$ cat src/rtl/subkey_arb_pkg.sv
// subkey_arb_pkg: FSM state encoding, default subkey width and a saturating increment shared by subkey_arbiter
package subkey_arb_pkg;

    typedef enum logic [2:0] {
        IDLE    = 3'd0,
        ARB     = 3'd1,
        FETCH   = 3'd2,
        PRESENT = 3'd3,
        FINISH  = 3'd4
    } state_t;

    localparam int SUBKEY_W_DEF = 24;

    function automatic logic [31:0] sat_inc(input logic [31:0] v);
        return (&v) ? v : v + 32'd1;
    endfunction

endpackage

$ cat src/rtl/subkey_arbiter_rr_pick.sv
// rr_pick: combinational rotating-priority encoder; the first requester at or after ptr (wrapping) wins
module rr_pick #(
    parameter int N_GEN = 16,
    parameter int SRC_W = (N_GEN > 1) ? $clog2(N_GEN) : 1
) (
    input  logic [N_GEN-1:0] req,
    input  logic [SRC_W-1:0] ptr,
    output logic [SRC_W-1:0] gnt_idx,
    output logic             gnt_valid
);

    logic [SRC_W:0] pos;

    // scan from the slot farthest from ptr back towards ptr so the nearest requester is the last writer
    always_comb begin
        gnt_idx   = '0;
        gnt_valid = 1'b0;
        pos       = '0;
        for (int k = N_GEN - 1; k >= 0; k--) begin
            pos = {1'b0, ptr} + (SRC_W + 1)'(k);
            if (pos >= (SRC_W + 1)'(N_GEN)) pos = pos - (SRC_W + 1)'(N_GEN);
            if (req[pos[SRC_W-1:0]]) begin
                gnt_idx   = pos[SRC_W-1:0];
                gnt_valid = 1'b1;
            end
        end
    end

endmodule

$ cat src/rtl/subkey_arbiter.sv
// subkey_arbiter: drains N_GEN GenSubkey FIFOs round-robin onto a valid/ready port; optional SUBKEY_ARB_STATS_EN adds STALL_CYCLES
module subkey_arbiter
    import subkey_arb_pkg::*;
#(
    parameter  int N_GEN    = 16,
    parameter  int SUBKEY_W = SUBKEY_W_DEF,
    localparam int SRC_W    = (N_GEN > 1) ? $clog2(N_GEN) : 1
) (
    input  logic                      CLK,
    input  logic                      RESETn,
    input  logic                      START,
    input  logic [N_GEN-1:0]          GEN_DONE,
    input  logic [N_GEN-1:0]          GEN_EMPTY,
    input  logic [N_GEN*SUBKEY_W-1:0] GEN_RDDATA,
    output logic [N_GEN-1:0]          GEN_RDEN,
    output logic                      OUT_VALID,
    input  logic                      OUT_READY,
    output logic [SUBKEY_W-1:0]       OUT_SUBKEY,
    output logic [SRC_W-1:0]          OUT_SRC,
    output logic                      ALL_DONE,
    output logic [31:0]               COUNT
`ifdef SUBKEY_ARB_STATS_EN
    ,
    output logic [31:0]               STALL_CYCLES
`endif
);

    state_t           state, state_nx;
    logic [SRC_W-1:0] ptr, sel, gnt_idx;
    logic             gnt_valid, done_seen, start_ok;
    logic [31:0]      count_q;

    assign COUNT    = count_q;
    assign start_ok = START && (state == IDLE || state == FINISH);

    rr_pick #(.N_GEN(N_GEN), .SRC_W(SRC_W)) u_pick (
        .req       (~GEN_EMPTY),
        .ptr       (ptr),
        .gnt_idx   (gnt_idx),
        .gnt_valid (gnt_valid)
    );

    // read strobe lives only in ARB and only for the granted, non-empty FIFO
    always_comb GEN_RDEN = (state == ARB && gnt_valid) ? (N_GEN'(1) << gnt_idx) : '0;

    // state register
    always_ff @(posedge CLK) begin
        if (!RESETn) state <= IDLE;
        else         state <= state_nx;
    end

    // next-state: FINISH needs two consecutive all-done/all-empty ARB cycles to absorb empty-flag lag
    always_comb begin
        state_nx = state;
        case (state)
            IDLE, FINISH: state_nx = start_ok ? ARB : state;
            ARB:          state_nx = gnt_valid ? FETCH : ((&GEN_DONE && done_seen) ? FINISH : ARB);
            FETCH:        state_nx = PRESENT;
            PRESENT:      state_nx = OUT_READY ? ARB : PRESENT;
            default:      state_nx = IDLE;
        endcase
    end

    // datapath: grant capture, output register, round-robin pointer, completion and delivery count
    always_ff @(posedge CLK) begin
        if (!RESETn) begin
            ptr        <= '0;
            sel        <= '0;
            done_seen  <= 1'b0;
            OUT_VALID  <= 1'b0;
            OUT_SUBKEY <= '0;
            OUT_SRC    <= '0;
            ALL_DONE   <= 1'b0;
            count_q    <= '0;
        end else begin
            case (state)
                IDLE, FINISH: begin
                    if (START) begin
                        count_q   <= '0;
                        ALL_DONE  <= 1'b0;
                        ptr       <= '0;
                        done_seen <= 1'b0;
                    end
                end
                ARB: begin
                    if (gnt_valid) begin
                        sel       <= gnt_idx;
                        done_seen <= 1'b0;
                    end else if (&GEN_DONE) begin
                        done_seen <= 1'b1;
                        if (done_seen) ALL_DONE <= 1'b1;
                    end else begin
                        done_seen <= 1'b0;
                    end
                end
                FETCH: begin
                    OUT_SUBKEY <= GEN_RDDATA[sel*SUBKEY_W +: SUBKEY_W];
                    OUT_SRC    <= sel;
                    OUT_VALID  <= 1'b1;
                end
                PRESENT: begin
                    if (OUT_READY) begin
                        OUT_VALID <= 1'b0;
                        count_q   <= sat_inc(count_q);
                        ptr       <= (sel == SRC_W'(N_GEN - 1)) ? '0 : sel + 1'b1;
                    end
                end
                default: ;
            endcase
        end
    end

`ifdef SUBKEY_ARB_STATS_EN
    // back-pressure counter: cycles a subkey waited on the downstream stage
    always_ff @(posedge CLK) begin
        if (!RESETn || start_ok)         STALL_CYCLES <= '0;
        else if (OUT_VALID && !OUT_READY) STALL_CYCLES <= sat_inc(STALL_CYCLES);
    end
`endif

endmodule
$ cat config.mk
export PLATFORM = ihp-sg13g2
export DESIGN_NAME = subkey_arbiter
export DESIGN_NICKNAME = d
export VERILOG_FILES = /design/src/rtl/subkey_arb_pkg.sv /design/src/rtl/subkey_arbiter_rr_pick.sv /design/src/rtl/subkey_arbiter.sv
export SDC_FILE = /design/constraint.sdc
export NUM_CORES = 1
export LEC_CHECK = 0
export BUFFER_PORTS_ARGS = -buffer_cell sg13g2_buf_2
export CORE_AREA = 30 30 231 234
export DETAILED_ROUTE_END_ITERATION = 8
export DIE_AREA = 0 0 261 264
export GPL_TIMING_DRIVEN = 0
export MAX_ROUTING_LAYER = Metal4
export PLACE_DENSITY_LB_ADDON = 0.15
export SLEW_MARGIN = 10
export SYNTH_ARGS = -nofsm -noshare
export SYNTH_HDL_FRONTEND = slang
export SYNTH_SLANG_ARGS = --single-unit
$ cat constraint.sdc
create_clock -name CLK -period 5.2 [get_ports CLK]
set_input_delay 1.56 -clock CLK [delete_from_list [all_inputs] [get_ports CLK]]
set_output_delay 1.56 -clock CLK [all_outputs]
set_load 0.05 [all_outputs]
==> reports/qor.yml, run 1 <==
fanout_violations: 1
effective_utilization_at_floorplan_pct: 43.44
drt-vias-per-instance: 6.593
ys.flop_type: "sg13g2_dfrbpq_1"
layout.core_utilization_pct: 60.49
finish.net_count: 2117
data_arrival_critical_path_ps: 3670
drt_first_pass_iters: 4
grt_setup_unrepaired: "yes"
setup.worst_path.class: "in2out"
postRouteWirelength_mm: 75.47
top_signal_layer_used: "Metal4"
power_density_of_the_placed_cells_nw_per_um2: 83.35
clock_latency_ps: 300
critical_path_fanouts_max: 8
synth_area_um2: 17460
tightestPinTransition_ps: 535.8
finalSetupViolations: 1
layout_setup_ws_ps: -34.46
ir_worst_vdd_mv: 3.912
syn_inst: 1015
startpoint_type: "input port"
cp.required_ps: 3640
aggregate_negative_setup_slack_ps: -34.46
floorplan.die_area_um2: 68900
yosysWarnings: 1
cts_max_path_buffers: 2
drt-initial-drc-count: 785
mean_area_per_synthesized_cell_um2: 17.20
y_dimension_of_the_die_um: 264
wl_metal2_mm: 36.01
number_of_antenna_violations_at_the_first_check_in_global_routing: 0
hold_buffers: 0
routed_wire_length_per_instance_um: 44.37
taps: 0
gp_congestion: 0.8784
slew_headroom_pct: 78.63
outcome: "finished, violations left"
layout-drive-gt1-share_pct: 36.16
cts-htree-levels: 4
leading_cell_type_in_the_layout_fill_and_taps_excluded: "sg13g2_buf_2"
die_w_um: 261
hold_path.class: "reg2reg"
final-hold-violation-count: 0
clk_transition_reported_paths_ps: 30
report.power.total_mw: 2.027
skew_ps: 9.803
total_i_o_pin_count: 498
synth.ff_latch_count: 74
grt_overflow: 0
grt_use_total_pct: 18.79
drt.antenna.violating_nets: 0
grt_pass1_vias: 11492
grt_start_max_net_pins: 17
cts_inserted_buffers: 17
num_vias: 11214
place.port_buffers: 483
remaining_drc_errors: 0
rows: 53
cts.sinks: 74
power.leakage_nw: 1160
violated_checks: "fanout limit, setup timing"
tritoncts_clock_tree: "done"
fmaxAchievable_mhz: 191.0
synth_seq_area_share_pct: 20.76
antenna_cells: 0
clock-root-buffer: "sg13g2_buf_8"
post_synth_num_cell_types: 43
area_delta_synth_final_pct: 39.25
wl_metal3_mm: 36.42
crit_path_end_kind: "primary output"
mostFrequentLayoutCells: "509 x sg13g2_buf_2, 160 x sg13g2_buf_1, 157 x sg13g2_mux4_1, 86 x sg13g2_a21oi_1, 77 x sg13g2_o21ai_1"
timing.max_cap.violations: 0
fin_crit_sh_pct: 100.7
period_needed_ps: 5234
detailed_place_hpwl_mm: 65.95
maxSlewViolCount: 0
routed-wl-metal4_mm: 3.040
wire_length_of_the_first_global_routing_pass_mm: 101.2
floorplan.core_area_um2: 40200
report_power, final:
part	internal [mW]	switching (mW)
sequential	0.792	0.00566
combinational	0.296	0.271
clock	0.463	0.198
total	1.55	0.475
path summary, 6_finish.rpt:
path,startpoint,end,slack [ps],cells past startpoint
setup reg to reg,ptr[1]$_SDFFE_PN0P_,state[2]$_SDFFE_PN0P_,2230,16
hold reg to reg,OUT_SUBKEY[14]$_SDFFE_PN0P_,OUT_SUBKEY[14]$_SDFFE_PN0P_,310,2
hold / removal,OUT_SUBKEY[14]$_SDFFE_PN0P_,OUT_SUBKEY[14]$_SDFFE_PN0P_,310,2
setup / recovery,GEN_EMPTY[11],GEN_RDEN[14],-30,15
cells in the mapped netlist (16+ instances only):
master | count | area (µm²)
sg13g2_a21oi_1 | 88 | 798.3
sg13g2_and2_1 | 23 | 208.7
sg13g2_and3_1 | 16 | 203.2
sg13g2_buf_1 | 70 | 508.0
sg13g2_buf_2 | 32 | 290.3
sg13g2_dfrbpq_1 | 74 | 3625
sg13g2_inv_1 | 31 | 168.7
sg13g2_mux2_1 | 53 | 961.6
sg13g2_mux4_1 | 157 | 5982
sg13g2_nand2_1 | 72 | 522.5
sg13g2_nand2b_1 | 39 | 353.8
sg13g2_nand3_1 | 29 | 263.1
sg13g2_nand4_1 | 18 | 196.0
sg13g2_nor2_1 | 57 | 413.7
sg13g2_nor2b_1 | 17 | 154.2
sg13g2_nor3_1 | 25 | 226.8
sg13g2_nor4_1 | 18 | 196.0
sg13g2_o21ai_1 | 77 | 698.5
metrics by stage:
stage / instance area (µm²) / setup slack (ps) / hold slack (ps) / instances
after CTS: 23900 / 14.51 / 307.4 / 1690
final: 24310 / -34.46 / 309.5 / 1701
after detailed placement: 23000 / -192.6 / 297.6 / 1657
after global placement: 22370 / 84.31 / 293.0 / 1571
after floorplan: 17990 / 83.80 / 279.2 / 1088
after global routing: 24310 / -83.16 / 323.3 / 1701
registers in the layout (all words and copies together) (netlist names):
| register | cells |
|---|---|
| ALL_DONE | 1 |
| OUT_SUBKEY | 24 |
| done_seen | 1 |
| OUT_VALID | 1 |
| state | 3 |
| sel | 4 |
| COUNT | 32 |
| OUT_SRC | 4 |
| ptr | 4 |
critical path, stage by stage:
cell and delay (ps):
sg13g2_buf_2 70, sg13g2_buf_1 110, sg13g2_buf_4 140, sg13g2_mux4_1 190
sg13g2_mux2_1 160, sg13g2_mux2_2 160, sg13g2_nand3b_1 130, sg13g2_o21ai_1 160
sg13g2_a21o_1 140, sg13g2_o21ai_1 90, sg13g2_a21o_1 140, sg13g2_buf_2 90
sg13g2_buf_2 140, sg13g2_nor4_1 180, sg13g2_buf_2 210
cell families (layout without fill, tap and decap cells):
logic type,after synthesis,count (layout),synth area share [%]
AOI/OAI and AO/OA,204,204,11.42
xor gates and xnor gates,14,14,1.164
muxes,211,211,39.88
other,1,74,0.04156
and+or+nand+nor,352,352,18.39
DFF,74,74,20.76
buffers and inverters,159,772,8.344
cell type report:
class	instances	area, µm²
inverter	38	226.8
clock buffer	17	749.3
sequential	74	3625
timing repair buffer	591	5333
tie	74	537.1
fill	2146	15880
multi-input combinational	781	12580
clock inverter	6	32.66
buffer	120	1230
what timing repair did:
action | CTS | global route
gates cloned | 0 | 0
pin swaps | 2 | 10
resized for setup | 13 | 51
hold endpoints to repair | 0 | 0
endpoints found under the setup margin | 16 | 16
setup buffers | 10 | 12
metal layers:
layer	GRT usage (%)	vias to the layer above
Metal1	-	5373
Metal2	30.86	5425
Metal3	23.92	416
Metal4	0.1378	0
Metal5	-	-
Power figures use the tool's default switching activity.
==> inputs of run 2 (changes only) <==
--- a/config.mk
+++ b/config.mk
@@ -6,9 +6,9 @@
 export NUM_CORES = 1
 export LEC_CHECK = 0
 export BUFFER_PORTS_ARGS = -buffer_cell sg13g2_buf_2
-export CORE_AREA = 30 30 231 234
+export CORE_AREA = 30 30 217 220
 export DETAILED_ROUTE_END_ITERATION = 8
-export DIE_AREA = 0 0 261 264
+export DIE_AREA = 0 0 247 250
 export GPL_TIMING_DRIVEN = 0
 export MAX_ROUTING_LAYER = Metal4
 export PLACE_DENSITY_LB_ADDON = 0.15
==> constraint.sdc (replaced) <==
create_clock -name CLK -period 5.2 [get_ports CLK]
set_input_delay 1.3 -clock CLK [delete_from_list [all_inputs] [get_ports CLK]]
set_output_delay 1.3 -clock CLK [all_outputs]
set_load 0.05 [all_outputs]
==> reports/qor.yml, run 2 (same netlist as run 1, synthesis figures left out) <==
remaining_drc_errors: 0  # unchanged
power.combinational.fraction_pct: 27.6  # -0.4 points
fanout_violations: 1  # unchanged
crit_path_end_kind: "primary output"
final-hold-violation-count: 0  # unchanged
postCtsSetupBuffers: 0  # -10
routed_wire_length_per_instance_um: 44.80  # +0.98%
power_frac_seq_pct: 39.6  # +0.2 points
power.leakage_nw: 878.5  # -24%
cts_max_path_buffers: 2  # unchanged
mostFrequentLayoutCells: "516 x sg13g2_buf_2, 157 x sg13g2_mux4_1, 155 x sg13g2_buf_1, 88 x sg13g2_a21oi_1, 77 x sg13g2_o21ai_1"
clk_transition_reported_paths_ps: 30  # about the same
number_of_antenna_violations_at_the_first_check_in_global_routing: 0  # unchanged
num_vias: 11465  # +2.2%
drt_first_pass_iters: 5  # +1
violated_checks: "fanout limit"
drt.antenna.violating_nets: 0  # unchanged
cp_slowest_cell: "sg13g2_xnor2_1"
slew_headroom_pct: 78.53  # -0.10 points
whs_endpoint: "ALL_DONE$_SDFFE_PN0P_"
regToRegSetupSlack_ps: 2010  # -220 ps
p_sw_share_pct: 23.29  # -0.13 points
total_switching_power_mw: 0.4691  # -1.2%
cts.sinks: 74  # unchanged
slowest_delay_ps: 370  # +160 ps
y_dimension_of_the_die_um: 250  # -5.3%
drt-initial-drc-count: 769  # -2.0%
p_int_mw: 1.544  # -0.42%
ir_worst_vdd_mv: 1.813  # -54%
die_w_um: 247  # -5.4%
hold_buffers: 0  # unchanged
cts-htree-levels: 4  # unchanged
drt-vias-per-instance: 6.824  # +3.5%
reg_to_reg_critical_path_endpoint: "sel[3]$_SDFFE_PN0P_"
grt_pass1_vias: 11461  # -0.27%
dp_worst_setup_slack_ps: 347.8  # +540.4 ps
clock_latency_ps: 300  # about the same
cp.required_ps: 3900  # +260 ps
startpoint_type: "register"
fin_crit_sh_pct: 95.05  # -5.6 points
timing.critical_path.max_delay_family: "buffers and inverters"
layout-drive-gt1-share_pct: 34.05  # -2.1 points
taps: 0  # unchanged
effective_utilization_at_floorplan_pct: 49.48  # +6.0 points
data_arrival_critical_path_ps: 3640  # -30 ps
floorplan.die_area_um2: 61750  # -10%
place.port_buffers: 483  # unchanged
grt_overflow: 0  # unchanged
power_density_of_the_placed_cells_nw_per_um2: 84.69  # +1.6%
detailed_place_hpwl_mm: 66.35  # +0.60%
aggregate_negative_setup_slack_ps: 0  # +34.46 ps
setup.worst_path.class: "reg2out"
grt_setup_unrepaired: "no"
cp-startpoint: "ptr[1]$_SDFFE_PN0P_"
hold_path.class: "reg2reg"
area_delta_synth_final_pct: 36.19
worst-r2r-cell-count: 15  # -1
worstReg2RegStart: "ptr[1]$_SDFFE_PN0P_"
critical_path_buf_inv_count: 9  # +3
fmaxAchievable_mhz: 202.3  # +5.9%
floorplan.core_area_um2: 35290  # -12%
leading_cell_type_in_the_layout_fill_and_taps_excluded: "sg13g2_buf_2"
antenna_cells: 0  # unchanged
layout_setup_ws_ps: 257.2  # +291.7 ps
largest_register_ffs: 32  # unchanged
gp_congestion: 0.9094  # +3.5%
share_clk_of_total_power_pct: 32.9  # +0.3 points
rows: 50  # -5.7%
maxSlewViolCount: 0  # unchanged
finish.net_count: 2096  # -0.99%
outcome: "finished, violations left"
postRouteWirelength_mm: 75.27  # -0.27%
timing.max_cap.violations: 0  # unchanged
critical-path-top-cell-by-count: "sg13g2_buf_1"
tightestPinTransition_ps: 538.4  # +2.586 ps
critical_path_fanouts_max: 8  # unchanged
period_needed_ps: 4943  # -291.7 ps
total_i_o_pin_count: 498  # unchanged
grt_use_total_pct: 21.28  # +2.5 points
cts_inserted_buffers: 17  # unchanged
wire_length_of_the_first_global_routing_pass_mm: 102.4  # +1.3%
skew_ps: 9.605  # -0.1977 ps
cp_cell_sequence: "buf_16 > buf_1 > buf_8 > buf_1 > buf_16 > buf_1 > nand2_1 > xnor2_1 > mux2_1 > nand3_1 > nor4_2 > nand2b_2 > or3_2 > buf_8 > buf_1 > nor4_1 > buf_2"
grt_start_max_net_pins: 17  # unchanged
finalSetupViolations: 0  # -1
min-delay-start: "ALL_DONE$_SDFFE_PN0P_"
tritoncts_clock_tree: "done"
hold_path_cells: 2  # unchanged
clock-root-buffer: "sg13g2_buf_8"
-- run 2: changes by cell type in the layout (fill, tap and decap cells not counted), sizes merged --
cell	change
buf	-21
-- run 2: power groups by stage --
stage          registers (mW)  logic [mW]  clock network (mW)
3_5_place_dp            0.804       0.540                   0
5_1_grt                 0.798       0.583               0.691
6_report                0.797       0.555               0.662
3_3_place_gp            0.803       0.517                   0
2_1_floorplan           0.821       0.307                   0
4_1_cts                 0.797       0.542               0.668
-- run 2: final cells by class --
class	count	area [µm²]
buffer	121	1230
fill	1787	11510
sequential	74	3625
tie	74	537.1
multi-input combinational	781	12370
timing repair buffer	569	5008
inverter	38	226.8
clock buffer	17	749.3
clock inverter	6	32.66
-- run 2: worst max path at each step --
stage | end | slack (ps) | cells after the start
after floorplan | GEN_RDEN[2] | 600 | 12
after global placement | GEN_RDEN[8] | 610 | 12
after detailed placement | GEN_RDEN[3] | 350 | 14
after CTS | GEN_RDEN[3] | 210 | 20
after global routing | GEN_RDEN[0] | 40 | 17
final | GEN_RDEN[1] | 260 | 17
-- run 2: what timing repair did --
item | CTS | global route
resized for setup | 0 | 1
setup endpoints to repair | 0 | 8
endpoints found under the hold margin | 0 | 0
-- run 2: metrics by stage --
| step | instances | util, % | hold slack (ps) | area, µm² | total power [mW] |
|---|---|---|---|---|---|
| final | 1680 | 67.39 | 293.8 | 23780 | 2.014 |
| after floorplan | 1088 | - | 279.2 | 17990 | 1.128 |
| after CTS | 1680 | 67.38 | 299.2 | 23780 | 2.007 |
| after global routing | 1680 | 67.39 | 309.2 | 23780 | 2.071 |
| after global placement | 1571 | 63.40 | 280.8 | 22370 | 1.320 |
| after detailed placement | 1657 | 65.17 | 291.3 | 23000 | 1.344 |
-- run 2: routing by layer --
metal / global-route usage [%] / wire length [µm] / vias up / share of wire [%]
Metal4: 0.2755 / 3746 / 0 / 5.0
Metal5: - / 0 / - / 0
Metal3: 26.60 / 36170 / 591 / 48
Metal2: 35.42 / 35350 / 5534 / 47
Metal1: - / - / 5340 / -
-- run 2: worst min-delay path: stages (launching register included) --
cell and delay [ps]:
sg13g2_dfrbpq_1 170, sg13g2_inv_1 30, sg13g2_a21oi_1 50
